===== config.mk =====
export PLATFORM = ihp-sg13g2
export DESIGN_NAME = fetch_stage_flat
export DESIGN_NICKNAME = d
export VERILOG_FILES = /design/src/rtl/fetch_stage_if.sv /design/src/rtl/fetch_stage.sv /design/src/flat_wrapper.sv
export SDC_FILE = /design/constraint.sdc
export NUM_CORES = 1
export LEC_CHECK = 0
export BUFFER_PORTS_ARGS = -buffer_cell sg13g2_buf_4
export CAP_MARGIN = 10
export CORE_MARGIN = 25
export CORE_UTILIZATION = 54
export DETAILED_ROUTE_END_ITERATION = 6
export PLACE_DENSITY = 0.83
export SYNTH_ARGS = -nofsm -noshare
export SYNTH_HDL_FRONTEND = slang
export SYNTH_SLANG_ARGS = --single-unit

===== constraint.sdc =====
create_clock -name iClk -period 1.7 [get_ports iClk]
set_input_delay 0.34 -clock iClk [delete_from_list [all_inputs] [get_ports iClk]]
set_output_delay 0.34 -clock iClk [all_outputs]
set_load 0.05 [all_outputs]

===== src/rtl/fetch_stage_if.sv =====
// fetch_stage_if: stall/flush/redirect inputs, instruction-memory port and IF/ID outputs of the fetch stage
// slave  = fetch_stage view (control/memory inputs in, imem address and Decode fields out)
// master = hazard unit / Execute / memory / Decode view
interface fetch_stage_if;
  logic        iStallF;
  logic        iStallD;
  logic        iFlushD;
  logic        iPcSrcE;
  logic [31:0] iPcTargetE;
  logic [31:0] oImemAddr;
  logic [31:0] iImemData;
  logic [31:0] oInstrD;
  logic [31:0] oPcD;
  logic [31:0] oPcPlus4D;
  logic        oValidD;
  logic        oFetchFault;
  modport slave (
    input  iStallF, iStallD, iFlushD, iPcSrcE, iPcTargetE, iImemData,
    output oImemAddr, oInstrD, oPcD, oPcPlus4D, oValidD, oFetchFault
  );
  modport master (
    output iStallF, iStallD, iFlushD, iPcSrcE, iPcTargetE, iImemData,
    input  oImemAddr, oInstrD, oPcD, oPcPlus4D, oValidD, oFetchFault
  );
endinterface


===== src/rtl/fetch_stage.sv =====
// fetch_stage: RV32I program counter and IF/ID pipeline register
// iClk/iRst: clock, synchronous active-high reset; bus (fetch_stage_if.slave): stall/flush/redirect,
// imem address/data, registered instruction/PC/PC+4/valid to Decode, sticky fetch fault.
// FETCH_MISALIGN_CHECK_EN: align misaligned redirect targets and raise the sticky oFetchFault flag.
module fetch_stage #(
  parameter logic [31:0] RESET_PC  = 32'h0000_0000,
  parameter logic [31:0] NOP_INSTR = 32'h0000_0013
) (
  input logic          iClk,
  input logic          iRst,
  fetch_stage_if.slave bus
);
  logic [31:0] pc_q, pc_d, pc_plus4, target;
  logic [31:0] instr_q, instr_d, pc_dec_q, pc_dec_d, pc_plus4_dec_q, pc_plus4_dec_d;
  logic        valid_q, valid_d, bubble;
`ifdef FETCH_MISALIGN_CHECK_EN
  logic        fault_q, fault_d;
  assign target = {bus.iPcTargetE[31:2], 2'b00};
  always_comb fault_d = fault_q | (bus.iPcSrcE & |bus.iPcTargetE[1:0]);
  always_ff @(posedge iClk)
    if (iRst) fault_q <= 1'b0;
    else fault_q <= fault_d;
  assign bus.oFetchFault = fault_q;
`else
  assign target = bus.iPcTargetE;
  assign bus.oFetchFault = 1'b0;
`endif
  // a taken redirect squashes the wrong-path word even without iFlushD
  always_comb begin
    pc_plus4       = pc_q + 32'd4;
    bubble         = bus.iFlushD | bus.iPcSrcE;
    pc_d           = bus.iPcSrcE ? target : bus.iStallF ? pc_q : pc_plus4;
    instr_d        = bubble ? NOP_INSTR : bus.iStallD ? instr_q : bus.iImemData;
    pc_dec_d       = bubble ? 32'd0 : bus.iStallD ? pc_dec_q : pc_q;
    pc_plus4_dec_d = bubble ? 32'd0 : bus.iStallD ? pc_plus4_dec_q : pc_plus4;
    valid_d        = bubble ? 1'b0 : bus.iStallD ? valid_q : 1'b1;
  end
  always_ff @(posedge iClk)
    if (iRst) begin
      pc_q           <= RESET_PC;
      instr_q        <= NOP_INSTR;
      pc_dec_q       <= 32'd0;
      pc_plus4_dec_q <= 32'd0;
      valid_q        <= 1'b0;
    end else begin
      pc_q           <= pc_d;
      instr_q        <= instr_d;
      pc_dec_q       <= pc_dec_d;
      pc_plus4_dec_q <= pc_plus4_dec_d;
      valid_q        <= valid_d;
    end
  assign bus.oImemAddr = pc_q;
  assign bus.oInstrD   = instr_q;
  assign bus.oPcD      = pc_dec_q;
  assign bus.oPcPlus4D = pc_plus4_dec_q;
  assign bus.oValidD   = valid_q;
endmodule


===== src/flat_wrapper.sv =====
// flat-port wrapper written by rule: the top's interface ports become plain ports
module fetch_stage_flat 
#(
  parameter logic [31:0] RESET_PC  = 32'h0000_0000,
  parameter logic [31:0] NOP_INSTR = 32'h0000_0013
)
  (iClk, iRst, bus_iStallF, bus_iStallD, bus_iFlushD, bus_iPcSrcE, bus_iPcTargetE, bus_iImemData, bus_oImemAddr, bus_oInstrD, bus_oPcD, bus_oPcPlus4D, bus_oValidD, bus_oFetchFault);
  fetch_stage_if bus_i ();
  input logic iClk;
  input logic iRst;
  input wire logic [$bits(bus_i.iStallF)-1:0] bus_iStallF;
  input wire logic [$bits(bus_i.iStallD)-1:0] bus_iStallD;
  input wire logic [$bits(bus_i.iFlushD)-1:0] bus_iFlushD;
  input wire logic [$bits(bus_i.iPcSrcE)-1:0] bus_iPcSrcE;
  input wire logic [$bits(bus_i.iPcTargetE)-1:0] bus_iPcTargetE;
  input wire logic [$bits(bus_i.iImemData)-1:0] bus_iImemData;
  output wire logic [$bits(bus_i.oImemAddr)-1:0] bus_oImemAddr;
  output wire logic [$bits(bus_i.oInstrD)-1:0] bus_oInstrD;
  output wire logic [$bits(bus_i.oPcD)-1:0] bus_oPcD;
  output wire logic [$bits(bus_i.oPcPlus4D)-1:0] bus_oPcPlus4D;
  output wire logic [$bits(bus_i.oValidD)-1:0] bus_oValidD;
  output wire logic [$bits(bus_i.oFetchFault)-1:0] bus_oFetchFault;
  assign bus_i.iStallF = bus_iStallF;
  assign bus_i.iStallD = bus_iStallD;
  assign bus_i.iFlushD = bus_iFlushD;
  assign bus_i.iPcSrcE = bus_iPcSrcE;
  assign bus_i.iPcTargetE = bus_iPcTargetE;
  assign bus_i.iImemData = bus_iImemData;
  assign bus_oImemAddr = bus_i.oImemAddr;
  assign bus_oInstrD = bus_i.oInstrD;
  assign bus_oPcD = bus_i.oPcD;
  assign bus_oPcPlus4D = bus_i.oPcPlus4D;
  assign bus_oValidD = bus_i.oValidD;
  assign bus_oFetchFault = bus_i.oFetchFault;
  fetch_stage #(.RESET_PC(RESET_PC), .NOP_INSTR(NOP_INSTR)) u_core (.iClk(iClk), .iRst(iRst), .bus(bus_i));
endmodule

* Yosys cells after proc, flatten, opt, wreduce, memory -nomap -nowiden
Index checks and enable logic that the tools add are counted.
Storage, ports and cells: logic and storage cells 11, output and inout port bits 130, register bits 129
Operators by class: equality and inequality tests 1, multiplexer cells 2, bitwise logic cells 1, add/sub/neg operators 1, reduce and logical (&&, ||, !) cells 1
Operators with widths (count):
- $mux 32 | 2
- $add 32x3->32 const B | 1
- $ne 2x1->1 const B | 1
- $reduce_or 2->1 | 1
- $or 1x1->1 | 1

* Logic depth before layout (Yosys ltp)
Gate-level depths: netlist of run 1.
depth in word-level cells 3, gate-level depth with buffers 8

* Worst setup path after synthesis of run 1
OpenSTA, ideal clock, no wires.
kind register to register, from register u_core.pc_q[5] (netlist: u_core.bus.oImemAddr[5]), to register u_core.pc_plus4_dec_q[31] (netlist: u_core.bus.oPcPlus4D[31]), cell stages (with the launch flop) 9, setup time 0.138 ns, data arrival time 1.426 ns, data required time 1.562 ns, path slack 0.136 ns, cells stage by stage dfrbpq_1 -> buf_8 -> and4_1 -> buf_8 -> nand4_1 -> nor3_2 -> buf_8 -> mux2_2 -> nor4_1
On the way: cells in the longest elaborated chain, start to end 1
Ends and longest elaborated chain:
- start: declaration | line fetch_stage.sv:13 | logic [31:0] pc_q, pc_d, pc_plus4, target;
- start signal: assignment | line fetch_stage.sv:46 | pc_q <= pc_d;
- $add 32x3->32 | line fetch_stage.sv:30 | pc_plus4 = pc_q + 32'd4;
- end signal: assignment | line fetch_stage.sv:49 | pc_plus4_dec_q <= pc_plus4_dec_d;
- end: declaration | line fetch_stage.sv:14 | logic [31:0] instr_q, instr_d, pc_dec_q, pc_dec_d, pc_plus4_dec_q, pc_plus4_dec_d;
No other way between the ends. A chain may end at the register's enable or synchronous reset.

* Worst setup path after layout of run 1
from register u_core.pc_q[4] (netlist: u_core.bus.oImemAddr[4]), to register u_core.pc_plus4_dec_q[27] (netlist: u_core.bus.oPcPlus4D[27])
The elaborated chain is that of the path after synthesis.

==> results of run 1 <==
==> timing repair <==
action,in CTS,in global routing
hold buffers,0,0
hold endpoints to repair,0,0
endpoints found under the setup margin,0,2
resized for setup,0,2
==> cells in the mapped netlist (8+ instances only) <==
cell / n
and3_1: 9
xor2_1: 11
nor4_1: 22
buf_4: 10
nand3_1: 20
nor2_1: 36
and2_1: 13
o21ai_1: 40
buf_1: 54
dfrbpq_1: 127
nor3_1: 23
buf_8: 12
inv_1: 12
xnor2_1: 31
nand4_1: 13
nand2_1: 158
a21oi_1: 112
buf_2: 8
==> stage by stage <==
| stage | hold slack (ns) | setup slack (ns) | total power [mW] |
|---|---|---|---|
| CTS | 0.127 | 0.0971 | 8.79 |
| finish | 0.150 | 0.217 | 8.77 |
| detailed placement | 0.293 | 0.182 | 4.89 |
| global placement | 0.288 | 0.238 | 4.88 |
| global route | 0.127 | 0.0429 | 9.02 |
| floorplan | 0.286 | 0.136 | 4.63 |
==> cells by family (layout without fill, tap and decap cells) <==
group,after synthesis,count (layout)
multiplexers,5,5
buffers and inverters,99,358
XOR/XNOR,42,42
flip-flops,127,127
other,2,128
AND/OR/NAND/NOR,317,317
AO/OA/AOI/OAI,155,155
==> worst min-delay path, stage by stage <==
cell and delay [ns]:
buf_4 0.06, nand2_1 0.03, a21oi_1 0.05
==> per-layer routing <==
| metal | share of wire | wire [um] | vias to the layer above |
|---|---|---|---|
| Metal1 | - | - | 3245 |
| Metal5 | 0.00028 | 9 | - |
| Metal2 | 0.49 | 15500 | 2836 |
| Metal4 | 0.043 | 1350 | 4 |
| Metal3 | 0.47 | 14800 | 202 |
==> final cells by class <==
class,count,share of cell area
Clock inverter,1,0.000317
Sequential cell,127,0.362
Inverter,15,0.00528
Timing Repair Buffer,293,0.208
Clock buffer,49,0.0876
Tie cell,128,0.0541
Multi-Input combinational cell,519,0.282
==> power breakdown <==
| part | internal (mW) | switching (mW) |
|---|---|---|
| Clock | 2.79 | 1.11 |
| Combinational | 0.259 | 0.426 |
| Sequential | 4.14 | 0.0541 |
==> final timing paths <==
path	startpoint	to	cells after the start
worst max-delay path	u_core.bus.oImemAddr[4]	u_core.bus.oPcPlus4D[27]	6
worst max register to register	u_core.bus.oImemAddr[4]	u_core.bus.oPcPlus4D[27]	6
worst min-delay path	bus_iImemData[24]	u_core.bus.oInstrD[24]	3
worst min register to register	u_core.bus.oInstrD[15]	u_core.bus.oInstrD[15]	2
==> state kept, by name (all words and copies together), names as in the netlist <==
name and count:
u_core.bus.oInstrD 32, u_core.bus.oValidD 1, u_core.bus.oPcD 30, u_core.bus.oPcPlus4D 32, u_core.bus.oImemAddr 32
==> results.tsv, run 1 <==
stage	metric	value	unit
run_status	outcome	finished with violations	
run_status	failing checks	fanout limit	
placement	Post-DP Area	0.0157	mm2
synth	post-synthesis xor/xnor area fraction	0.0506	
floorplan	Std-Cell Rows	39	
grt	gr busiest metal	Metal2	
critical_path	CP peak stage delay	0.25	ns
floorplan	die area	0.0398	mm2
drt	vias	6287	
finish	ANT cells	0	
finish	most frequent cells in the layout	buf_4, nand2_1, dfrbpq_1, tiehi, a21oi_1	
critical_path	Largest delay share family, worst path	simple AND/OR/NAND/NOR gates	
cts	Inserted Clock Buffers	49	
power	Leak	431	nW
min_path	Min-Delay Path Class	in -> reg	
finish	design area	0.0172	mm2
floorplan	core area	0.0219	mm2
floorplan	Initial Util	0.549	
drt	Pre-antenna DRT Iters	4	
synth	simple logic cell fraction of the synthesized area	0.225	
synth	register area share after synthesis	0.516	
grt	largest net degree at the start of global routing	17	
finish	fin util	0.783	
critical_path	Worst Path Max Fanout	7	
cts	Clk pin slew, worst setup/hold paths	0.02	ns
critical_path	worst endpoint required time	1.95	ns
cts	clk sinks	127	
floorplan	Tap Count	0	
grt	Metal3 usage	0.177	
grt	Metal2 Usage GRT	0.259	
synth	Post-Syn Instances	747	
sta	final hold vios	0	
sta	Tmin final	1.48	ns
floorplan	Die Y	199	um
drt	DR WL/cell	27.9	um
sta	TNS Setup	0	ns
synth	top cell type's share of synthesized area	0.516	
synth	ys flop type	dfrbpq_1	
grt	initial antenna violation count	0	
synth	mux cell area share after synthesis	0.00783	
finish	Filler Cell Count	931	
finish	Multi-input gate area	0.00485	mm2
grt	vias in the first global route	6515	
critical_path	CP Cell Sequence	and4_1, nand4_1, nor3_2, buf_2, mux2_2, nor2_1	
drt	DRC	0	
sta	clk_skew	0.00380	ns
synth	syn_area_per_cell	16.1	um2
grt	Congestion Overflow GR	0	
grt	gr usage total	0.108	
synth	Synth cell types	36	
placement	cell total after placement	1082	
synth	post-synthesis compound-gate area fraction	0.118	
synth	Post-Syn Area	0.0121	mm2
finish	Post-Layout Cell Count	1132	
critical_path	flop2flop setup slack	0.22	ns
synth	largest cells by area after synthesis	dfrbpq_1, nand2_1, a21oi_1, xnor2_1, buf_1	
critical_path	Crit Path Class	reg -> reg	
placement	RePlAce Congestion	0.590	
sta	Max Slew Vio Count	0	
critical_path	Arr. time, crit path	1.73	ns
sta	setup violators final	0	
placement	Post-DP HPWL	25300	um
sta	max-fanout violation count	1	
critical_path	WP buf/inv	1	
cts	# H-tree levels	5	
floorplan	IO Count	200	
cts	Post-CTS Setup Inserts	0	
sta	unrepaired setup endpoints after global routing	false	
drt	Iteration-0 DRC Markers	287	
power	maximum vdd ir drop	10.6	mV
sta	maximum clock frequency	674	MHz
synth	area leader, netlist	dfrbpq_1	
cts	CTS root buf	buf_8	
sta	Relative slew margins	0.810	
sta	Tcrit/Tclk final	0.872	
flow_run	Max-Cap Viols	0	
placement	port bufs	198	
grt	GR Util Metal4	0.00438	
critical_path	critical path's slowest cell	dfrbpq_1	
synth	flop and latch count out of synthesis	127	
drt	via-per-instance ratio	5.55	
cts	worst skew pair latency	0.37	ns
synth	largest family of logic cells by synthesized area	simple AND/OR/NAND/NOR gates	
finish	Register Area	0.00622	mm2
sta	worst-margin pin slew	0.475	ns
grt	first-pass GRT wire length	47700	um
critical_path	Setup crit end kind	register	
cts	clock tree buffer depth	3	
finish	leading cell type in the layout, fill and taps excluded	buf_4	
finish	area grow syn2layout	42.5	%
drt	ANT nets after route	0	
cts	CTS tree	built	
floorplan	die width	199	um
finish	# nets final	1203	
critical_path	crit path launch type	register	
synth	YS warnings	1	
power	pwr/cell area	511	mW/mm2
finish	layout cell share with drive strength beyond 1	0.233	
drt	routed wire length	31600	um
(Power assumes the default switching activity.)
==> run 2: changes to the inputs <==
Settings changed: BUFFER_PORTS_ARGS -buffer_cell sg13g2_buf_4 to -buffer_cell sg13g2_buf_2.
==> results.tsv, run 2 (synthesis gave the netlist of run 1 again) <==
stage	metric	value	unit
sta	Worst Setup Slack, final	0.141	ns
sta	unrepaired setup endpoints after global routing	false	
critical_path	crit path launch type	register	
floorplan	Initial Util	0.549	
grt	initial antenna violation count	0	
critical_path	Crit Path Class	reg -> reg	
finish	# nets final	1204	
sta	maximum clock frequency	641	MHz
power	pwr/cell area	540	mW/mm2
drt	ANT nets after route	0	
sta	Tcrit/Tclk final	0.917	
min_path	Min-Delay Path Class	in -> reg	
finish	Multi-input gate area	0.00483	mm2
finish	most frequent cells in the layout	buf_2, nand2_1, dfrbpq_1, tiehi, a21oi_1	
cts	post-cts gate resize count	0	
sta	TNS Setup	0	ns
placement	Post-DP HPWL	24800	um
floorplan	die width	199	um
sta	worst-margin pin slew	0.439	ns
cts	Inserted Clock Buffers	49	
power	maximum vdd ir drop	9.51	mV
placement	port bufs	198	
sta	max-fanout violation count	1	
grt	largest net degree at the start of global routing	17	
drt	via-per-instance ratio	5.59	
cts	Clk pin slew, worst setup/hold paths	0.02	ns
cts	CTS tree	built	
floorplan	Die Y	199	um
floorplan	Std-Cell Rows	39	
drt	DR WL/cell	27.5	um
power	final total power	8.68	mW
finish	ANT cells	0	
grt	first-pass GRT wire length	45800	um
floorplan	Tap Count	0	
sta	setup violators final	0	
sta	Tmin final	1.56	ns
drt	Iteration-0 DRC Markers	347	
run_status	outcome	finished with violations	
floorplan	die area	0.0398	mm2
cts	Post-CTS Setup Inserts	0	
placement	RePlAce Congestion	0.591	
drt	routed wire length	31100	um
floorplan	core area	0.0219	mm2
floorplan	IO Count	200	
finish	area grow syn2layout	33.4	%
drt	DRC	0	
critical_path	Worst Path Max Fanout	8	
cts	clock tree buffer depth	3	
sta	clk_skew	0.00364	ns
drt	Pre-antenna DRT Iters	5	
cts	# H-tree levels	5	
placement	pre-CTS setup slack	0.174	ns
critical_path	worst endpoint required time	1.94	ns
grt	vias in the first global route	6456	
finish	leading cell type in the layout, fill and taps excluded	buf_2	
cts	worst skew pair latency	0.36	ns
sta	Relative slew margins	0.825	
sta	final hold vios	0	
finish	Register Area	0.00622	mm2
cts	CTS root buf	buf_8	
critical_path	Setup crit end kind	register	
flow_run	Max-Cap Viols	0	
grt	Congestion Overflow GR	0	
finish	layout cell share with drive strength beyond 1	0.229	
cts	clk sinks	127	
cts	CTS Hold Bufs	0	
run_status	failing checks	fanout limit	
finish	fin util	0.733	
sta	Max Slew Vio Count	0	
drt	vias	6336	
power	Leak	477	nW
finish	Filler Cell Count	975	
critical_path	Arr. time, crit path	1.80	ns
grt	gr usage total	0.103	
[run 2: cell count changes in the layout (fill, tap and decap cells not counted), sizes merged]
| cell | before | now |
|---|---|---|
| buf | 342 | 343 |
[run 2: path summary, 6_finish.rpt]
path / end / slack [ns] / from / cells after the start
max: u_core.bus.oImemAddr[27] / 0.14 / u_core.bus.oImemAddr[11] / 6
min: u_core.bus.oInstrD[29] / 0.16 / bus_iImemData[29] / 3
max reg2reg: u_core.bus.oImemAddr[27] / 0.14 / u_core.bus.oImemAddr[11] / 6
min reg2reg: u_core.bus.oValidD / 0.30 / u_core.bus.oValidD / 2
[run 2: final cells by class]
type | instances | share of cell area
Clock buffer | 49 | 0.0935
Clock inverter | 1 | 0.000338
Inverter | 15 | 0.00564
Sequential cell | 127 | 0.387
Multi-Input combinational cell | 519 | 0.300
Tie cell | 128 | 0.0578
Timing Repair Buffer | 294 | 0.155
[run 2: worst max-delay path, stage by stage (launching register included)]
cell	delay, ns
dfrbpq_1	0.26
and4_1	0.23
nand4_1	0.20
nor3_2	0.31
buf_1	0.19
nor4_2	0.05
or4_1	0.20
[run 2: report_power, final]
part | internal (mW) | switching (mW)
Clock | 2.78 | 1.10
Combinational | 0.189 | 0.419
Sequential | 4.14 | 0.0543
Total | 7.11 | 1.57
[run 2: routing by layer]
layer	wire length (um)	part of all wire	vias to the layer above	global-route usage
Metal1	-	-	3255	-
Metal2	15700	0.51	2911	0.251
Metal3	14500	0.47	168	0.170
Metal4	830	0.027	2	0.000337
Metal5	15	0.00048	-	0
[run 2: through the flow]
step | instance area, um2 | instances | hold slack [ns]
6_report | 16100 | 1133 | 0.156
5_1_grt | 16100 | 1133 | 0.135
4_1_cts | 16100 | 1133 | 0.132
3_5_place_dp | 14600 | 1083 | 0.291
3_3_place_gp | 14600 | 1083 | 0.285
2_1_floorplan | 13000 | 873 | 0.286
==> run 3: changes to the inputs <==
Settings changed: CELL_PAD_IN_SITES_DETAIL_PLACEMENT set to 0, CELL_PAD_IN_SITES_GLOBAL_PLACEMENT set to 1, CORE_UTILIZATION 54 to 42, PLACE_DENSITY 0.83 to not set, PLACE_DENSITY_LB_ADDON set to 0.1.
==> results.tsv, run 3 (synthesis gave the netlist of run 1 again) <==
stage	metric	value	unit
floorplan	die width	219	um
floorplan	Die Y	219	um
grt	GR Util Metal4	0	
min_path	worst hold stages	3	
drt	Iteration-0 DRC Markers	205	
grt	gr usage total	0.0865	
cts	clk sinks	127	
sta	Tcrit/Tclk final	0.877	
sta	max-fanout violation count	1	
min_path	min-delay src	bus_iPcTargetE[2]	
drt	Pre-antenna DRT Iters	4	
sta	worst-margin pin slew	0.395	ns
sta	maximum clock frequency	671	MHz
floorplan	Std-Cell Rows	44	
critical_path	Setup crit end kind	register	
drt	vias	6053	
sta	TNS Setup	0	ns
critical_path	worst endpoint required time	1.94	ns
cts	CTS Hold Bufs	0	
critical_path	critical register-to-register path startpoint	u_core.bus.oImemAddr[10]	
cts	Inserted Clock Buffers	49	
grt	Congestion Overflow GR	0	
placement	pre-CTS setup slack	0.226	ns
critical_path	Worst Path Max Fanout	7	
drt	routed wire length	31500	um
grt	first-pass GRT wire length	46300	um
placement	Post-DP Area	0.0146	mm2
placement	cell total after placement	1089	
finish	leading cell type in the layout, fill and taps excluded	buf_2	
power	maximum vdd ir drop	13.9	mV
finish	# nets final	1210	
grt	initial antenna violation count	0	
floorplan	IO Count	200	
cts	Clk pin slew, worst setup/hold paths	0.03	ns
critical_path	flop2flop setup slack	0.21	ns
cts	clock tree buffer depth	3	
critical_path	FF-to-FF path depth	6	
cts	post-cts gate resize count	0	
finish	area grow syn2layout	34.1	%
finish	fin util	0.577	
critical_path	crit path launch type	register	
drt	via-per-instance ratio	5.31	
drt	DR WL/cell	27.7	um
cts	# H-tree levels	5	
sta	Max Slew Vio Count	0	
critical_path	crit path from	u_core.bus.oImemAddr[10]	
finish	Filler Cell Count	1583	
sta	final hold vios	0	
finish	most frequent cells in the layout	buf_2, nand2_1, dfrbpq_1, tiehi, a21oi_1	
cts	worst skew pair latency	0.37	ns
critical_path	Arr. time, crit path	1.73	ns
placement	Post-DP HPWL	25600	um
run_status	failing checks	fanout limit	
drt	ANT nets after route	0	
grt	gr busiest metal	Metal2	
finish	design area	0.0162	mm2
cts	CTS tree	built	
min_path	Min-Delay Path Class	in -> reg	
grt	Metal2 Usage GRT	0.191	
drt	DRC	0	
critical_path	Crit Path Class	reg -> reg	
sta	Tmin final	1.49	ns
min_path	worst-case hold path end point	u_core.bus.oImemAddr[2]	
cts	CTS root buf	buf_8	
run_status	outcome	finished with violations	
critical_path	Reg-to-Reg End	u_core.bus.oPcPlus4D[27]	
sta	Relative slew margins	0.842	
finish	layout cell share with drive strength beyond 1	0.235	
sta	setup violators final	0	
grt	vias in the first global route	6480	
power	pwr/cell area	540	mW/mm2
placement	RePlAce Congestion	0.590	
sta	Worst Setup Slack, final	0.209	ns
placement	port bufs	198	
sta	clk_skew	0.00691	ns
grt	largest net degree at the start of global routing	17	
cts	Post-CTS Setup Inserts	0	
floorplan	Initial Util	0.430	
floorplan	die area	0.0481	mm2
flow_run	Max-Cap Viols	0	
grt	Metal3 usage	0.158	
finish	Post-Layout Cell Count	1139	
floorplan	core area	0.0280	mm2
finish	ANT cells	0	
floorplan	Tap Count	0	
sta	unrepaired setup endpoints after global routing	false	
power	Leak	830	nW
==> run 3: cell types whose count changed in the layout (fill, tap and decap cells not counted) <==
cell,change
buf_2,+6
buf_1,-2
buf_4,+1
buf_8,+1
==> run 3: cell type report <==
class                           count  area [um2]  share of cell area
Multi-Input combinational cell    519        4830               0.299
Inverter                           15        90.7             0.00561
Tie cell                          128         929              0.0575
Sequential cell                   127        6220               0.385
Clock inverter                      1        5.44            0.000337
Timing Repair Buffer              300        2580               0.159
Clock buffer                       49        1500              0.0931
==> run 3: power breakdown <==
group	internal, mW	switching (mW)	total, mW
sequential	4.14	0.0468	4.19
combinational	0.195	0.426	0.621
clock	2.79	1.13	3.92
total	7.12	1.60	8.72
==> run 3: layer usage <==
| metal | routed length (um) | up-vias |
|---|---|---|
| Metal5 | 0 | - |
| Metal4 | 165 | 0 |
| Metal3 | 16000 | 40 |
| Metal2 | 15400 | 2749 |
| Metal1 | - | 3264 |
==> run 3: worst max-delay path, stage by stage, from the launching register on <==
cell and delay (ns):
dfrbpq_1 0.25, and4_1 0.21, nand4_1 0.22, nor3_2 0.26
buf_2 0.19, mux2_2 0.19, nor2_1 0.05
==> run 3: metrics by stage <==
step | power [mW] | hold slack [ns]
global placement | 4.84 | 0.283
CTS | 8.76 | 0.114
finish | 8.72 | 0.148
floorplan | 4.63 | 0.286
detailed placement | 4.84 | 0.289
global route | 8.99 | 0.109
==> run 3: worst max path at each step <==
stage / to / slack (ns)
3_3_place_gp: u_core.bus.oPcPlus4D[27] / 0.25
4_1_cts: u_core.bus.oPcPlus4D[30] / 0.20
3_5_place_dp: u_core.bus.oPcPlus4D[30] / 0.23
2_1_floorplan: u_core.bus.oPcPlus4D[31] / 0.14
6_report: u_core.bus.oPcPlus4D[27] / 0.21
5_1_grt: u_core.bus.oPcPlus4D[29] / 0.08
